$ cat src/rtl/spi_alu_pkg.sv
// Shared types and constants for the SPI-slave ALU: opcodes, FSM states and flag layout.
package spi_alu_pkg;

  typedef enum logic [3:0] {
    OP_ADD  = 4'h0,
    OP_SUB  = 4'h1,
    OP_AND  = 4'h2,
    OP_OR   = 4'h3,
    OP_XOR  = 4'h4,
    OP_NOT  = 4'h5,
    OP_SHL  = 4'h6,
    OP_SHR  = 4'h7,
    OP_SAR  = 4'h8,
    OP_ROL  = 4'h9,
    OP_ROR  = 4'hA,
    OP_SLT  = 4'hB,
    OP_SLTU = 4'hC
  } alu_op_t;

  typedef enum logic [2:0] {
    ST_IDLE,
    ST_RX_OP,
    ST_RX_A,
    ST_RX_B,
    ST_EXEC,
    ST_TX,
    ST_DONE
  } spi_alu_state_t;

  localparam int FLAG_N = 3;
  localparam int FLAG_Z = 2;
  localparam int FLAG_C = 1;
  localparam int FLAG_V = 0;

  // N and Z can never both be set by a legal operation, so all-ones marks an illegal opcode.
  localparam logic [3:0] ILLEGAL_FLAGS = 4'b1111;

  function automatic logic is_legal_op(input logic [3:0] op);
    return op <= 4'hC;
  endfunction

endpackage

$ cat src/rtl/spi_if.sv
// SPI bus bundle. Mode 0: master drives sclk/nss/mosi, slave drives miso; no handshake beyond nss framing.
interface spi_if;
  logic sclk;
  logic nss;
  logic mosi;
  logic miso;

  modport SLAVE  (input sclk, input nss, input mosi, output miso);
  modport MASTER (output sclk, output nss, output mosi, input miso);
endinterface

$ cat src/rtl/alu_core.sv
// Combinational ALU: op, A, B -> result and {N,Z,C,V}. Illegal opcodes give 0 with all flags set.
module alu_core
  import spi_alu_pkg::*;
#(
  parameter int WIDTH = 32
) (
  input  logic [3:0]       op,
  input  logic [WIDTH-1:0] a,
  input  logic [WIDTH-1:0] b,
  output logic [WIDTH-1:0] result,
  output logic [3:0]       flags
);

  localparam int SHW = $clog2(WIDTH);

  logic [SHW-1:0]     amt;
  logic [WIDTH:0]     sum;
  logic [WIDTH:0]     diff;
  logic [2*WIDTH-1:0] rol_w;
  logic [2*WIDTH-1:0] ror_w;
  logic               carry;
  logic               ovf;

  assign amt   = b[SHW-1:0];
  assign sum   = {1'b0, a} + {1'b0, b};
  assign diff  = {1'b0, a} - {1'b0, b};
  // Rotates are shifts of the doubled operand; the wanted half is then picked out.
  assign rol_w = {a, a} << amt;
  assign ror_w = {a, a} >> amt;

  always_comb begin
    result = '0;
    carry  = 1'b0;
    ovf    = 1'b0;
    case (op)
      OP_ADD: begin
        result = sum[WIDTH-1:0];
        carry  = sum[WIDTH];
        ovf    = (a[WIDTH-1] == b[WIDTH-1]) && (sum[WIDTH-1] != a[WIDTH-1]);
      end
      OP_SUB: begin
        result = diff[WIDTH-1:0];
        carry  = diff[WIDTH];
        ovf    = (a[WIDTH-1] != b[WIDTH-1]) && (diff[WIDTH-1] != a[WIDTH-1]);
      end
      OP_AND:  result = a & b;
      OP_OR:   result = a | b;
      OP_XOR:  result = a ^ b;
      OP_NOT:  result = ~a;
      OP_SHL:  result = a << amt;
      OP_SHR:  result = a >> amt;
      OP_SAR:  result = $signed(a) >>> amt;
      OP_ROL:  result = rol_w[2*WIDTH-1:WIDTH];
      OP_ROR:  result = ror_w[WIDTH-1:0];
      OP_SLT:  result = {{(WIDTH-1){1'b0}}, ($signed(a) < $signed(b))};
      OP_SLTU: result = {{(WIDTH-1){1'b0}}, (a < b)};
      default: result = '0;
    endcase
  end

  always_comb begin
    flags = ILLEGAL_FLAGS;
    if (is_legal_op(op)) begin
      flags[FLAG_N] = result[WIDTH-1];
      flags[FLAG_Z] = (result == '0);
      flags[FLAG_C] = carry;
      flags[FLAG_V] = ovf;
    end
  end

endmodule

$ cat src/rtl/spi_alu_slave.sv
// SPI-slave ALU top: synchronises SPI inputs into the clock domain, receives op/A/B, returns result and flags.
module spi_alu_slave
  import spi_alu_pkg::*;
#(
  parameter int WIDTH       = 32,
  parameter int SYNC_STAGES = 2
) (
  input  logic           clock,
  input  logic           reset,
  spi_if.SLAVE           spi_if,
  output logic [WIDTH-1:0] result,
  output logic [3:0]     flags,
  output logic           result_valid,
  output logic           frame_err,
  output spi_alu_state_t dbg_state
);

  localparam int CW  = $clog2(WIDTH + 4) + 1;
  localparam int TXW = WIDTH + 4;

  logic [SYNC_STAGES-1:0] sclk_sync, nss_sync, mosi_sync;
  logic sclk_d, nss_d;
  logic sclk_s, nss_s, mosi_s;
  logic sclk_rise, sclk_fall, nss_rise, nss_fall;

  spi_alu_state_t state, state_next;
  logic [CW-1:0]    bit_cnt;
  logic [3:0]       op_r;
  logic [WIDTH-1:0] a_r, b_r;
  logic [TXW-1:0]   tx_sr;
  logic             tx_armed;

  logic in_frame, abort, rx_shift, tx_count, tx_shift, exec_latch, cnt_last;
  logic [WIDTH-1:0] alu_result;
  logic [3:0]       alu_flags;

  // nss synchronises from 0 so a frame already low at reset release never shows a falling edge.
  always_ff @(posedge clock) begin
    if (reset) begin
      sclk_sync <= '0;
      nss_sync  <= '0;
      mosi_sync <= '0;
      sclk_d    <= 1'b0;
      nss_d     <= 1'b0;
    end else begin
      sclk_sync <= {sclk_sync[SYNC_STAGES-2:0], spi_if.sclk};
      nss_sync  <= {nss_sync[SYNC_STAGES-2:0], spi_if.nss};
      mosi_sync <= {mosi_sync[SYNC_STAGES-2:0], spi_if.mosi};
      sclk_d    <= sclk_sync[SYNC_STAGES-1];
      nss_d     <= nss_sync[SYNC_STAGES-1];
    end
  end

  assign sclk_s    = sclk_sync[SYNC_STAGES-1];
  assign nss_s     = nss_sync[SYNC_STAGES-1];
  assign mosi_s    = mosi_sync[SYNC_STAGES-1];
  assign sclk_rise = sclk_s & ~sclk_d;
  assign sclk_fall = ~sclk_s & sclk_d;
  assign nss_rise  = nss_s & ~nss_d;
  assign nss_fall  = ~nss_s & nss_d;

  alu_core #(.WIDTH(WIDTH)) u_alu (
    .op     (op_r),
    .a      (a_r),
    .b      (b_r),
    .result (alu_result),
    .flags  (alu_flags)
  );

  always_ff @(posedge clock) begin
    if (reset) state <= ST_IDLE;
    else       state <= state_next;
  end

  always_comb begin
    state_next = state;
    case (state)
      ST_IDLE:  if (nss_fall) state_next = ST_RX_OP;
      ST_RX_OP: if (abort) state_next = ST_IDLE;
                else if (rx_shift && cnt_last) state_next = ST_RX_A;
      ST_RX_A:  if (abort) state_next = ST_IDLE;
                else if (rx_shift && cnt_last) state_next = ST_RX_B;
      ST_RX_B:  if (abort) state_next = ST_IDLE;
                else if (rx_shift && cnt_last) state_next = ST_EXEC;
      ST_EXEC:  if (abort) state_next = ST_IDLE;
                else state_next = ST_TX;
      ST_TX:    if (abort) state_next = ST_IDLE;
                else if (tx_count && cnt_last) state_next = ST_DONE;
      ST_DONE:  if (nss_s) state_next = ST_IDLE;
      default:  state_next = ST_IDLE;
    endcase
  end

  // An nss rise anywhere between RX_OP and TX cancels every datapath action of that cycle.
  always_comb begin
    in_frame   = 1'b0;
    rx_shift   = 1'b0;
    tx_count   = 1'b0;
    tx_shift   = 1'b0;
    exec_latch = 1'b0;
    cnt_last   = 1'b0;
    case (state)
      ST_RX_OP: begin
        in_frame = 1'b1;
        rx_shift = sclk_rise;
        cnt_last = (bit_cnt == CW'(3));
      end
      ST_RX_A, ST_RX_B: begin
        in_frame = 1'b1;
        rx_shift = sclk_rise;
        cnt_last = (bit_cnt == CW'(WIDTH - 1));
      end
      ST_EXEC: begin
        in_frame   = 1'b1;
        exec_latch = 1'b1;
      end
      ST_TX: begin
        in_frame = 1'b1;
        tx_count = sclk_rise;
        tx_shift = sclk_fall & tx_armed;
        cnt_last = (bit_cnt == CW'(WIDTH + 3));
      end
      default: ;
    endcase
    abort = in_frame & nss_rise;
    if (abort) begin
      rx_shift   = 1'b0;
      tx_count   = 1'b0;
      tx_shift   = 1'b0;
      exec_latch = 1'b0;
    end
  end

  always_ff @(posedge clock) begin
    if (reset) begin
      bit_cnt      <= '0;
      op_r         <= '0;
      a_r          <= '0;
      b_r          <= '0;
      tx_sr        <= '0;
      tx_armed     <= 1'b0;
      result       <= '0;
      flags        <= '0;
      result_valid <= 1'b0;
      frame_err    <= 1'b0;
    end else begin
      result_valid <= 1'b0;
      frame_err    <= abort;

      if (state_next != state)       bit_cnt <= '0;
      else if (rx_shift || tx_count) bit_cnt <= bit_cnt + CW'(1);

      if (rx_shift) begin
        if (state == ST_RX_OP) op_r <= {op_r[2:0], mosi_s};
        if (state == ST_RX_A)  a_r  <= {a_r[WIDTH-2:0], mosi_s};
        if (state == ST_RX_B)  b_r  <= {b_r[WIDTH-2:0], mosi_s};
      end

      if (exec_latch) begin
        result       <= alu_result;
        flags        <= alu_flags;
        result_valid <= 1'b1;
        tx_sr        <= {alu_result, alu_flags};
        tx_armed     <= 1'b0;
      end else if (tx_count) begin
        tx_armed <= 1'b1;
      end else if (tx_shift) begin
        tx_sr    <= tx_sr << 1;
        tx_armed <= 1'b0;
      end
    end
  end

  assign spi_if.miso = (state == ST_TX) ? tx_sr[TXW-1] : 1'b0;
  assign dbg_state   = state;

endmodule
$ cat src/flat_wrapper.sv
// flat-port wrapper written by rule: the top's interface ports become plain ports
module spi_alu_slave_flat import spi_alu_pkg::*;
#(
  parameter int WIDTH       = 32,
  parameter int SYNC_STAGES = 2
)
  (clock, reset, result, flags, result_valid, frame_err, dbg_state, spi_if_sclk, spi_if_nss, spi_if_mosi, spi_if_miso);
  spi_if spi_if_i ();
  input  logic clock;
  input  logic reset;
  output logic [WIDTH-1:0] result;
  output logic [3:0] flags;
  output logic result_valid;
  output logic frame_err;
  output spi_alu_state_t dbg_state;
  input wire logic [$bits(spi_if_i.sclk)-1:0] spi_if_sclk;
  input wire logic [$bits(spi_if_i.nss)-1:0] spi_if_nss;
  input wire logic [$bits(spi_if_i.mosi)-1:0] spi_if_mosi;
  output wire logic [$bits(spi_if_i.miso)-1:0] spi_if_miso;
  assign spi_if_i.sclk = spi_if_sclk;
  assign spi_if_i.nss = spi_if_nss;
  assign spi_if_i.mosi = spi_if_mosi;
  assign spi_if_miso = spi_if_i.miso;
  spi_alu_slave #(.WIDTH(WIDTH), .SYNC_STAGES(SYNC_STAGES)) u_core (.clock(clock), .reset(reset), .spi_if(spi_if_i), .result(result), .flags(flags), .result_valid(result_valid), .frame_err(frame_err), .dbg_state(dbg_state));
endmodule
$ cat config.mk
export PLATFORM = ihp-sg13g2
export DESIGN_NAME = spi_alu_slave_flat
export DESIGN_NICKNAME = d
export VERILOG_FILES = /design/src/rtl/spi_alu_pkg.sv /design/src/rtl/spi_if.sv /design/src/rtl/alu_core.sv /design/src/rtl/spi_alu_slave.sv /design/src/flat_wrapper.sv
export SDC_FILE = /design/constraint.sdc
export NUM_CORES = 1
export LEC_CHECK = 0
export BUFFER_PORTS_ARGS = -buffer_cell sg13g2_buf_2
export CORE_ASPECT_RATIO = 0.5
export CORE_MARGIN = 20
export CORE_UTILIZATION = 50
export DETAILED_ROUTE_END_ITERATION = 8
export PLACE_DENSITY_LB_ADDON = 0.15
export SLEW_MARGIN = 10
export SYNTH_ARGS = -nofsm -noshare
export SYNTH_HDL_FRONTEND = slang
export SYNTH_SLANG_ARGS = --single-unit
$ cat constraint.sdc
create_clock -name clock -period 3.2 [get_ports clock]
set_input_delay 0.16 -clock clock [delete_from_list [all_inputs] [get_ports clock]]
set_output_delay 0.16 -clock clock [all_outputs]
set_load 0.1 [all_outputs]
==> impl_metrics.py, run 1 <==
metrics = {
    "status": {
        "run_status": "finished with violations",
        "violations": "max-fanout violations",
    },
    "floorplan": {
        "num_tap_cells": 0,
        "initial_standard_cell_utilization_of_the_core_pct": 51.8,
        "ios": 47,
        "fp-row-count": 49,
        "core_area_mm2": 0.0709,
        "die_y_um": 232,
        "die_width_um": 423,
        "die_area_mm2": 0.0979,
    },
    "critical_path": {
        "critical_path.slowest_cell": "sg13g2_nor2_1",
        "crit_path_end_kind": "flip-flop",
        "critical-path-top-delay-family": "simple AND/OR/NAND/NOR gates",
        "cp_common_cell": "sg13g2_or4_1",
        "rrSetupSlack_ns": 0.04,
        "worst_setup_path_start_kind": "flip-flop",
        "endpoint_of_the_worst_slack_reg_to_reg_timing_path": "u_core.tx_sr[2]",
        "crit_cells": 14,
        "crit_fanout": 8,
        "ff2ff_path_depth": 14,
        "timing.critical_path.buf_inv": 2,
        "timing.critical_path.cells": "inv_1 > buf_1 > a21o_1 > a21oi_1 > nor2_1 > a21oi_1 > xnor2_1 > a221oi_1 > nand3_1 > or3_1 > or4_1 > or4_1 > or4_1 > o21ai_1",
        "critPathMaxStageDelay_ns": 0.37,
        "timing.critical_path.arrival_ns": 3.32,
        "setup.worst_path.class": "reg2reg",
        "worst_r2r_startpoint": "u_core.b_r[3]",
        "required_ns": 3.37,
    },
    "timing": {
        "clock_skew_ns": 0.0184,
        "hold-worst-slack_ns": 0.274,
        "rsz0062_at_grt": "false",
        "maxSlewViolCount": 0,
        "maxClockFrequency_ghz": 0.317,
        "setup_tns_ns": 0,
        "slew_headroom_pct": 67.2,
        "pins_over_their_fanout_limit": 1,
        "worst_pin_slew_ns": 0.823,
        "timing_hold_violations_final": 0,
        "setup_viol": 0,
        "finalCriticalPeriod_ns": 3.16,
        "period_share_pct": 98.6,
    },
    "clock_tree": {
        "path_clk_slew_ns": 0.02,
        "cts_tree": "done",
        "cts.sinks": 161,
        "numCtsBuffers": 49,
        "clkLatencyLatePin_ns": 0.30,
        "cts_root_buffer": "sg13g2_buf_16",
        "h-tree-depth": 5,
        "clockBufferDepth": 3,
    },
    "pwr": {
        "totalPowerFinal_mw": 5.90,
        "p_per_area_mw_per_mm2": 144,
        "p_leak_nw": 2060,
        "peak_vdd_ir_mv": 5.97,
    },
    "synthesis": {
        "synthFlopType": "sg13g2_dfrbpq_1",
        "synth_top_cells_by_area": "sg13g2_dfrbpq_1 22%, sg13g2_mux2_1 9.3%, sg13g2_nand2_1 7.8%, sg13g2_a21oi_1 6.7%, sg13g2_mux4_1 6.3%",
        "ys_warn_count": 1,
        "syn_area_mm2": 0.0367,
        "ys_seq_area_share_pct": 21.5,
        "synth_cells": 2884,
        "synth_top_cells_by_count": "393 x sg13g2_nand2_1, 269 x sg13g2_a21oi_1, 243 x sg13g2_buf_1",
        "flip_flop_and_latch_count_after_synthesis": 161,
        "yosysMostFrequentCell": "sg13g2_nand2_1",
        "yosysTopAreaCellShare_pct": 21.5,
        "syn-mean-instance-area_um2": 12.7,
        "synth.lib_cells_used.distinct": 37,
        "synth_top_area_cell": "sg13g2_dfrbpq_1",
    },
    "routing": {
        "detail-route-antenna-nets": 0,
        "viasPerCell": 7.46,
        "first_drt_iteration_drcs": 2470,
        "routedWlPerCell_um": 38.6,
        "drt-pass1-iter-count": 7,
        "residual_drc_count": 0,
        "routed-via-count": 24484,
        "routed_wl_mm": 127,
    },
    "final_layout": {
        "design.final.nets": 3290,
        "final_area_mm2": 0.0411,
        "synth_to_layout_area_growth_pct": 12.1,
        "final_layout_size_suffix_gt1_share_pct": 6.24,
        "antenna_cells": 0,
    },
    "global_routing": {
        "global_route_wire_length_before_repair_mm": 181,
        "antenna_found_initial": 0,
        "grt_overflow_total": 0,
        "grt_start_max_net_pins": 17,
        "number_of_global_route_vias_before_repair": 23264,
        "global_route.usage.total_pct": 16.3,
    },
    "place": {
        "gp_congestion": 0.750,
        "dp_hpwl_mm": 105,
        "dpl_cell_area_mm2": 0.0387,
        "place.port_buffers": 46,
    },
    "worst_hold_path": {
        "hold-path-cell-count": 1,
        "worstHoldStart": "u_core.sclk_sync[0]",
        "hold-path-endpoint": "u_core.sclk_sync[1]",
        "holdCritPathClass": "reg2reg",
    },
    "run": {
        "max_cap_violations": 0,
    },
}
## cells in the final DEF, fill, tap and decap left out, types with 5 or more instances in the layout
cell             count
sg13g2_nor2b_1      70
sg13g2_mux4_1       61
sg13g2_nand4_1      39
sg13g2_nor4_2        7
sg13g2_and4_1       13
sg13g2_or2_1        29
sg13g2_nor4_1       38
sg13g2_buf_4        16
sg13g2_nand2_1     393
sg13g2_nor3_1       75
sg13g2_buf_2       111
sg13g2_xor2_1       20
sg13g2_nand2b_1     82
sg13g2_buf_8         5
sg13g2_a221oi_1     97
sg13g2_a21o_1       35
sg13g2_buf_16       50
sg13g2_tiehi       161
sg13g2_a22oi_1     140
sg13g2_nand3b_1     13
sg13g2_and2_1       58
sg13g2_dfrbpq_1    160
sg13g2_o21ai_1     223
sg13g2_nand3_1      79
sg13g2_inv_1        66
sg13g2_or3_1        13
sg13g2_mux2_1      187
sg13g2_xnor2_1      41
sg13g2_buf_1       463
sg13g2_a21oi_1     269
sg13g2_and3_1       18
sg13g2_or4_1        19
sg13g2_nor3_2        5
sg13g2_nor2_1      213
## worst register-to-register path, stage delays in order (launching register included)
cell and delay [ns]:
sg13g2_dfrbpq_1 0.25, sg13g2_inv_1 0.12, sg13g2_buf_1 0.27, sg13g2_a21o_1 0.19, sg13g2_a21oi_1 0.07, sg13g2_nor2_1 0.37
sg13g2_a21oi_1 0.21, sg13g2_xnor2_1 0.23, sg13g2_a221oi_1 0.29, sg13g2_nand3_1 0.13, sg13g2_or3_1 0.16, sg13g2_or4_1 0.18
sg13g2_or4_1 0.24, sg13g2_or4_1 0.22, sg13g2_o21ai_1 0.09
## metrics by stage
stage | cells | worst slack, ns | util [%]
after floorplan | 3044 | 0.747 | -
after global placement | 3219 | -0.0364 | 54.6
after detailed placement | 3221 | -0.114 | 54.6
after CTS | 3275 | 0.0502 | 57.9
after global routing | 3284 | 0.00396 | 58.0
final | 3284 | 0.0446 | 58.0
## cell type report
cell class / instances / area [µm²]
Clock buffer: 49 / 2220
Sequential cell: 161 / 7890
Fill cell: 4029 / 29700
Tie cell: 161 / 1170
Multi-Input combinational cell: 2247 / 24600
Inverter: 65 / 354
Timing Repair Buffer: 600 / 4830
Clock inverter: 1 / 5.44
## timing repair
| item | in CTS | in global routing |
|---|---|---|
| gates resized for setup | 1 | 11 |
| pin swaps | 0 | 5 |
| hold buffers | 4 | 0 |
| setup buffers | 0 | 9 |
| gates cloned | 0 | 0 |
| endpoints found under the setup margin | 2 | 3 |
| hold endpoints to repair | 4 | 0 |
## how the worst max path moves through the flow
stage,startpoint,to,slack [ns]
after floorplan,u_core.b_r[1],u_core.flags[2],0.75
after global placement,u_core.b_r[1],u_core.tx_sr[2],-0.04
after detailed placement,u_core.b_r[0],u_core.flags[2],-0.11
after CTS,u_core.b_r[0],u_core.flags[2],0.05
after global routing,u_core.b_r[0],u_core.tx_sr[2],0.004
final,u_core.b_r[3],u_core.tx_sr[2],0.04
## metal layers
| layer | global-route usage (%) | wire (µm) | up-vias |
|---|---|---|---|
| Metal1 | - | - | 11017 |
| Metal3 | 27.4 | 57600 | 1940 |
| Metal5 | 2.77 | 7180 | - |
| Metal4 | 3.00 | 15400 | 322 |
| Metal2 | 32.3 | 46500 | 11205 |
## flip-flops by register name, indices dropped and copies added, names as in the netlist
| name | count |
|---|---|
| u_core.a_r | 32 |
| u_core.b_r | 32 |
| u_core.bit_cnt | 7 |
| u_core.dbg_state | 3 |
| u_core.flags | 4 |
| u_core.frame_err | 1 |
| u_core.mosi_sync | 2 |
| u_core.nss_d | 1 |
| u_core.nss_sync | 2 |
| u_core.op_r | 4 |
| u_core.result | 32 |
| u_core.result_valid | 1 |
| u_core.sclk_d | 1 |
| u_core.sclk_sync | 2 |
| u_core.tx_armed | 1 |
| u_core.tx_sr | 36 |
## cell families (layout without fill, tap and decap cells)
kind of cell	count (synthesis)	in the layout	synth area share, %
other	1	161	0.0198
flip-flops	161	161	21.5
buffers and inverters	475	715	11.3
XOR/XNOR	61	61	2.41
AND/OR/NAND/NOR	1167	1167	27.5
AO/OA/AOI/OAI	771	771	21.6
multiplexers	248	248	15.6
## report_power, final
group	internal, mW	switching, mW	total [mW]
Combinational	0.0141	0.0523	0.0667
Clock	2.22	0.879	3.10
Sequential	2.73	0.00169	2.74
(Power assumes the default switching activity.)
==> run 2, diff against run 1 <==
CORE_MARGIN = not set   (was 20)
CORE_UTILIZATION = 65   (was 50)
==> run 2 against run 1 <==
The flow finishes with violations (max-fanout violations, negative setup slack). Utilization rose by 15 points. First-iteration DRC count rose by 34%. Wire length fell by 0.22%. Critical path depth rose by 1. Sequential share of layout area rose by 0.15 points. Critical path type unchanged.
==> impl_metrics.py, run 2 (synthesis gave the netlist of run 1 again) <==
metrics = {
    "clock_tree": {
        "cts.sinks": 161,
        "cts_root_buffer": "sg13g2_buf_16",
        "path_clk_slew_ns": 0.03,
        "numCtsBuffers": 49,
        "clkLatencyLatePin_ns": 0.31,
        "clockBufferDepth": 3,
        "cts_tree": "done",
        "h-tree-depth": 5,
    },
    "final_layout": {
        "largest_register_ffs": 36,
        "synth_to_layout_area_growth_pct": 11.3,
        "design.final.nets": 3264,
        "final_layout_size_suffix_gt1_share_pct": 6.02,
        "largest-register": "u_core.tx_sr",
        "final_area_mm2": 0.0408,
        "antenna_cells": 0,
        "most-common-layout-cells": "447 x sg13g2_buf_1, 393 x sg13g2_nand2_1, 269 x sg13g2_a21oi_1",
        "layout.cells.most_common": "sg13g2_buf_1",
    },
    "global_routing": {
        "grt_overflow_total": 0,
        "global_route_wire_length_before_repair_mm": 181,
        "number_of_global_route_vias_before_repair": 23171,
        "antenna_found_initial": 0,
        "grt_start_max_net_pins": 17,
        "global_route.usage.total_pct": 21.1,
    },
    "critical_path": {
        "worst_r2r_startpoint": "u_core.b_r[1]",
        "critPathMaxStageDelay_ns": 0.30,
        "crit_path_end_kind": "flip-flop",
        "cp_common_cell": "sg13g2_or4_1",
        "rrSetupSlack_ns": -0.05,
        "ff2ff_path_depth": 15,
        "setup.worst_path.class": "reg2reg",
        "timing.critical_path.buf_inv": 2,
        "crit_fanout": 7,
        "critical-path-top-delay-family": "simple AND/OR/NAND/NOR gates",
        "critical_path.slowest_cell": "sg13g2_mux4_1",
        "endpoint_of_the_worst_slack_reg_to_reg_timing_path": "u_core.flags[2]",
        "timing.critical_path.arrival_ns": 3.42,
        "required_ns": 3.37,
        "timing.critical_path.cells": "buf_4 > buf_1 > mux4_1 > mux2_1 > mux2_1 > o21ai_1 > a22oi_1 > or4_1 > a221oi_1 > nand3_1 > or3_1 > or4_1 > or4_1 > or4_1 > o21ai_1",
        "worst_setup_path_start_kind": "flip-flop",
    },
    "timing": {
        "rsz0062_at_grt": "true",
        "finalCriticalPeriod_ns": 3.25,
        "worst_slack_ns": -0.0504,
        "pins_over_their_fanout_limit": 1,
        "worst_pin_slew_ns": 0.951,
        "setup_viol": 2,
        "maxClockFrequency_ghz": 0.308,
        "period_share_pct": 102,
        "hold-worst-slack_ns": 0.0907,
        "setup_tns_ns": -0.0842,
        "maxSlewViolCount": 0,
        "slew_headroom_pct": 62.1,
        "clock_skew_ns": 0.0262,
        "timing_hold_violations_final": 0,
    },
    "floorplan": {
        "num_tap_cells": 0,
        "die_area_mm2": 0.0753,
        "initial_standard_cell_utilization_of_the_core_pct": 65.7,
        "die_y_um": 203,
        "die_width_um": 371,
        "core_area_mm2": 0.0558,
        "fp-row-count": 44,
        "ios": 47,
    },
    "routing": {
        "residual_drc_count": 0,
        "viasPerCell": 7.83,
        "first_drt_iteration_drcs": 3306,
        "routed_wl_mm": 126,
        "detail-route-antenna-nets": 0,
        "drt-pass1-iter-count": 5,
        "routed-via-count": 25494,
        "routedWlPerCell_um": 38.8,
    },
    "pwr": {
        "p_per_area_mw_per_mm2": 146,
        "totalPowerFinal_mw": 5.96,
        "peak_vdd_ir_mv": 8.96,
        "p_leak_nw": 1160,
    },
    "status": {
        "run_status": "finished with violations",
        "violations": "max-fanout violations, negative setup slack",
    },
    "worst_hold_path": {
        "holdCritPathClass": "in2reg",
        "hold-path-cell-count": 2,
        "worstHoldStart": "reset",
        "hold-path-endpoint": "u_core.tx_armed",
    },
    "run": {
        "max_cap_violations": 0,
    },
    "place": {
        "dpl_cell_area_mm2": 0.0385,
        "gp_congestion": 0.824,
        "dp_hpwl_mm": 101,
        "place.port_buffers": 46,
    },
}
## run 2: cell types whose count changed in the layout (fill, tap and decap cells not counted)
cell                  change
sg13g2_nor2_1             -1
sg13g2_buf_16             -1
sg13g2_dlygate4sd3_1      -1
sg13g2_buf_4              -5
sg13g2_nor4_2             -1
sg13g2_nor4_1             +1
sg13g2_dfrbpq_1           -1
sg13g2_buf_2              -2
sg13g2_dfrbpq_2           +1
sg13g2_buf_8              -1
sg13g2_buf_1             -16
sg13g2_nor2_2             +1
sg13g2_a21o_2             -1
sg13g2_a21o_1             +1
## run 2: repair_timing
action | in CTS | in global routing
setup endpoints to repair | 0 | 4
endpoints found under the hold margin | 3 | 0
setup buffers | 0 | 1
resized for setup | 0 | 10
hold buffers | 3 | 0
## run 2: worst register-to-register path: stages, from the launching register on
cell	delay (ns)
sg13g2_dfrbpq_1	0.28
sg13g2_buf_4	0.19
sg13g2_buf_1	0.18
sg13g2_mux4_1	0.30
sg13g2_mux2_1	0.18
sg13g2_mux2_1	0.21
sg13g2_o21ai_1	0.12
sg13g2_a22oi_1	0.10
sg13g2_or4_1	0.25
sg13g2_a221oi_1	0.24
sg13g2_nand3_1	0.18
sg13g2_or3_1	0.22
sg13g2_or4_1	0.18
sg13g2_or4_1	0.20
sg13g2_or4_1	0.20
sg13g2_o21ai_1	0.09
## run 2: report_power, final
group	switching, mW	internal, mW	total [mW]
clock	0.933	2.22	3.15
sequential	0.00189	2.73	2.74
combinational	0.0572	0.0133	0.0708
## run 2: worst max path at each step
stage | start | cells past startpoint | end | slack [ns]
after global placement | u_core.b_r[1] | 15 | u_core.tx_sr[2] | 0.08
after global routing | u_core.b_r[3] | 16 | u_core.flags[2] | -0.03
after CTS | u_core.b_r[1] | 15 | u_core.flags[2] | 0.08
after detailed placement | u_core.b_r[1] | 15 | u_core.flags[2] | 0.04
final | u_core.b_r[1] | 15 | u_core.flags[2] | -0.05
after floorplan | u_core.b_r[1] | 16 | u_core.flags[2] | 0.75
## run 2: area by class of cell
type,count,area [µm²]
clock buffer,49,2220
clock inverter,1,5.44
fill,2709,15000
inverter,65,354
multi-input combinational,2247,24600
sequential,161,7890
tie,161,1170
timing repair buffer,574,4540
## run 2: per-layer routing
layer | up-vias | wire, µm | global-route usage [%]
Metal5 | - | 6660 | 2.96
Metal2 | 11502 | 46000 | 43.6
Metal1 | 10979 | - | -
Metal4 | 439 | 18900 | 4.75
Metal3 | 2574 | 54800 | 34.2
## run 2: stage by stage
| stage | setup slack [ns] | utilization [%] | std cells |
|---|---|---|---|
| global route | -0.0260 | 73.1 | 3258 |
| floorplan | 0.747 | - | 3044 |
| finish | -0.0504 | 73.1 | 3258 |
| global placement | 0.0817 | 69.0 | 3204 |
| CTS | 0.0785 | 73.1 | 3257 |
| detailed placement | 0.0391 | 69.0 | 3204 |
==> run 3, diff against run 2 <==
==> constraint.sdc (replaced) <==
create_clock -name clock -period 3.2 [get_ports clock]
set_input_delay 0.48 -clock clock [delete_from_list [all_inputs] [get_ports clock]]
set_output_delay 0.48 -clock clock [all_outputs]
set_load 0.1 [all_outputs]
==> run 3 against run 2 <==
The run ends with max-fanout violations unresolved. Clock power hardly changed. Worst hold slack improved by 0.17 ns. Non-clock buffer count decreased by 5. Die area did not move. Power shrank 0.21%. Utilization down 0.071 points. First-iteration DRC count is 8.9% higher. Critical path depth up 4. Critical path type unchanged. Critical endpoint is now u_core.tx_sr[2]. Largest power group unchanged.
==> impl_metrics.py, run 3 (synthesis gave the netlist of run 1 again) <==
metrics = {
    "status": {
        "run_status": "finished with violations",
        "violations": "max-fanout violations",
    },
    "timing": {
        "pins_over_their_fanout_limit": 1,
        "timing_hold_violations_final": 0,
        "finalCriticalPeriod_ns": 3.19,
        "hold-worst-slack_ns": 0.256,
        "clock_skew_ns": 0.0215,
        "maxClockFrequency_ghz": 0.314,
        "maxSlewViolCount": 0,
        "period_share_pct": 99.7,
        "worst_pin_slew_ns": 0.974,
        "setup_viol": 0,
        "slew_headroom_pct": 61.1,
    },
    "clock_tree": {
        "clkLatencyLatePin_ns": 0.31,
        "clockBufferDepth": 3,
        "cts.sinks": 161,
        "h-tree-depth": 5,
        "path_clk_slew_ns": 0.02,
        "cts_tree": "done",
        "numCtsBuffers": 49,
        "cts_root_buffer": "sg13g2_buf_16",
    },
    "pwr": {
        "pwr-share-seq_pct": 46.0,
        "totalPowerFinal_mw": 5.95,
        "power.share.clock_pct": 52.9,
        "total_switching_power_mw": 0.981,
        "p_leak_nw": 1160,
        "p_int_mw": 4.96,
        "peak_vdd_ir_mv": 29.0,
        "p_per_area_mw_per_mm2": 146,
        "switching_share_pct": 16.5,
        "comb_power_share_pct": 1.1,
    },
    "critical_path": {
        "setup.worst_path.class": "reg2reg",
        "crit_fanout": 8,
        "required_ns": 3.37,
        "worst_setup_path_start_kind": "flip-flop",
        "crit_path_end_kind": "flip-flop",
        "timing.critical_path.arrival_ns": 3.36,
    },
    "routing": {
        "drt-pass1-iter-count": 6,
        "viasPerCell": 7.82,
        "wl_metal3_mm": 55.0,
        "detail-route-antenna-nets": 0,
        "residual_drc_count": 0,
        "first_drt_iteration_drcs": 3601,
        "routedWlPerCell_um": 39.0,
        "total_metal4_wirelength_after_detailed_routing_mm": 20.3,
        "routed_wl_mm": 127,
        "routed-via-count": 25432,
        "routedLengthmetal2_mm": 44.8,
    },
    "floorplan": {
        "die_y_um": 203,
        "die_area_mm2": 0.0753,
        "fp-row-count": 44,
        "core_area_mm2": 0.0558,
        "die_width_um": 371,
        "initial_standard_cell_utilization_of_the_core_pct": 65.7,
        "ios": 47,
        "num_tap_cells": 0,
    },
    "place": {
        "dp_hpwl_mm": 100,
        "gp_congestion": 0.826,
        "place.port_buffers": 46,
    },
    "global_routing": {
        "antenna_found_initial": 0,
        "grt_overflow_total": 0,
        "grt_start_max_net_pins": 17,
        "global_route_wire_length_before_repair_mm": 182,
        "global_route.usage.total_pct": 21.3,
        "number_of_global_route_vias_before_repair": 23426,
    },
    "final_layout": {
        "largest_register_ffs": 36,
        "largest-register": "u_core.tx_sr",
        "most-common-layout-cells": "440 x sg13g2_buf_1, 393 x sg13g2_nand2_1, 269 x sg13g2_a21oi_1",
        "layout.cells.most_common": "sg13g2_buf_1",
        "antenna_cells": 0,
        "final_layout_size_suffix_gt1_share_pct": 6.18,
        "synth_to_layout_area_growth_pct": 11.1,
        "design.final.nets": 3259,
    },
    "run": {
        "max_cap_violations": 0,
    },
    "worst_hold_path": {
        "holdCritPathClass": "reg2reg",
    },
}
[run 3: cell count changes in the layout (fill, tap and decap cells not counted), sizes merged]
cell         delta
buf             -2
dlygate4sd3     -3
[run 3: stage by stage]
step	setup TNS [ns]	setup slack (ns)	util (%)	area, µm²	cells
finish	0	0.0111	73.1	40800	3253
global placement	0	0.0872	68.9	38500	3198
floorplan	0	0.747	-	37800	3044
CTS	0	0.0845	72.9	40700	3248
detailed placement	0	0.0270	68.9	38500	3198
global route	-0.000167	-0.000167	73.1	40800	3253
[run 3: worst paths after layout]
kind / from / to / slack [ns] / depth (start not counted)
max: u_core.b_r[1] / u_core.tx_sr[2] / 0.01 / 19
min: u_core.nss_sync[0] / u_core.nss_sync[1] / 0.26 / 1
max reg2reg: u_core.b_r[1] / u_core.tx_sr[2] / 0.01 / 19
min reg2reg: u_core.nss_sync[0] / u_core.nss_sync[1] / 0.26 / 1
[run 3: final cells by class]
type,instances,area (µm²)
Inverter,65,354
Fill cell,2710,15000
Timing Repair Buffer,569,4500
Tie cell,161,1170
Sequential cell,161,7890
Clock buffer,49,2220
Clock inverter,1,5.44
Multi-Input combinational cell,2247,24600
[run 3: worst max-delay path, cell delays in order, from the launching register on]
cell	delay [ns]
sg13g2_dfrbpq_2	0.23
sg13g2_buf_2	0.16
sg13g2_buf_1	0.14
sg13g2_inv_1	0.10
sg13g2_buf_8	0.11
sg13g2_buf_2	0.16
sg13g2_buf_1	0.14
sg13g2_mux2_1	0.19
sg13g2_mux2_1	0.16
sg13g2_a22oi_1	0.20
sg13g2_a22oi_1	0.12
sg13g2_nand2b_1	0.13
sg13g2_a221oi_1	0.11
sg13g2_buf_2	0.15
sg13g2_nand3_1	0.09
sg13g2_or3_1	0.20
sg13g2_or4_1	0.17
sg13g2_or4_1	0.20
sg13g2_or4_1	0.20
sg13g2_o21ai_1	0.09
[run 3: timing repair]
item | in CTS | in global routing
endpoints found under the hold margin | 0 | 0
setup buffers | 0 | 5
hold buffers | 0 | 0
setup endpoints to repair | 0 | 6
resized for setup | 0 | 8
[run 3: power groups by stage]
stage | Clock (mW) | Combinational (mW) | Sequential, mW
CTS | 3.14 | 0.0609 | 2.73
floorplan | 0 | 0.0441 | 2.76
global placement | 0 | 0.0593 | 2.76
global route | 3.24 | 0.0757 | 2.73
finish | 3.14 | 0.0678 | 2.74
detailed placement | 0 | 0.0602 | 2.76
[run 3: layer usage]
metal	global-route usage, %	part of all wire [%]	vias up
Metal1	-	-	10978
Metal2	43.0	35	11388
Metal3	34.4	43	2579
Metal4	5.63	16	487
Metal5	2.91	5.4	-
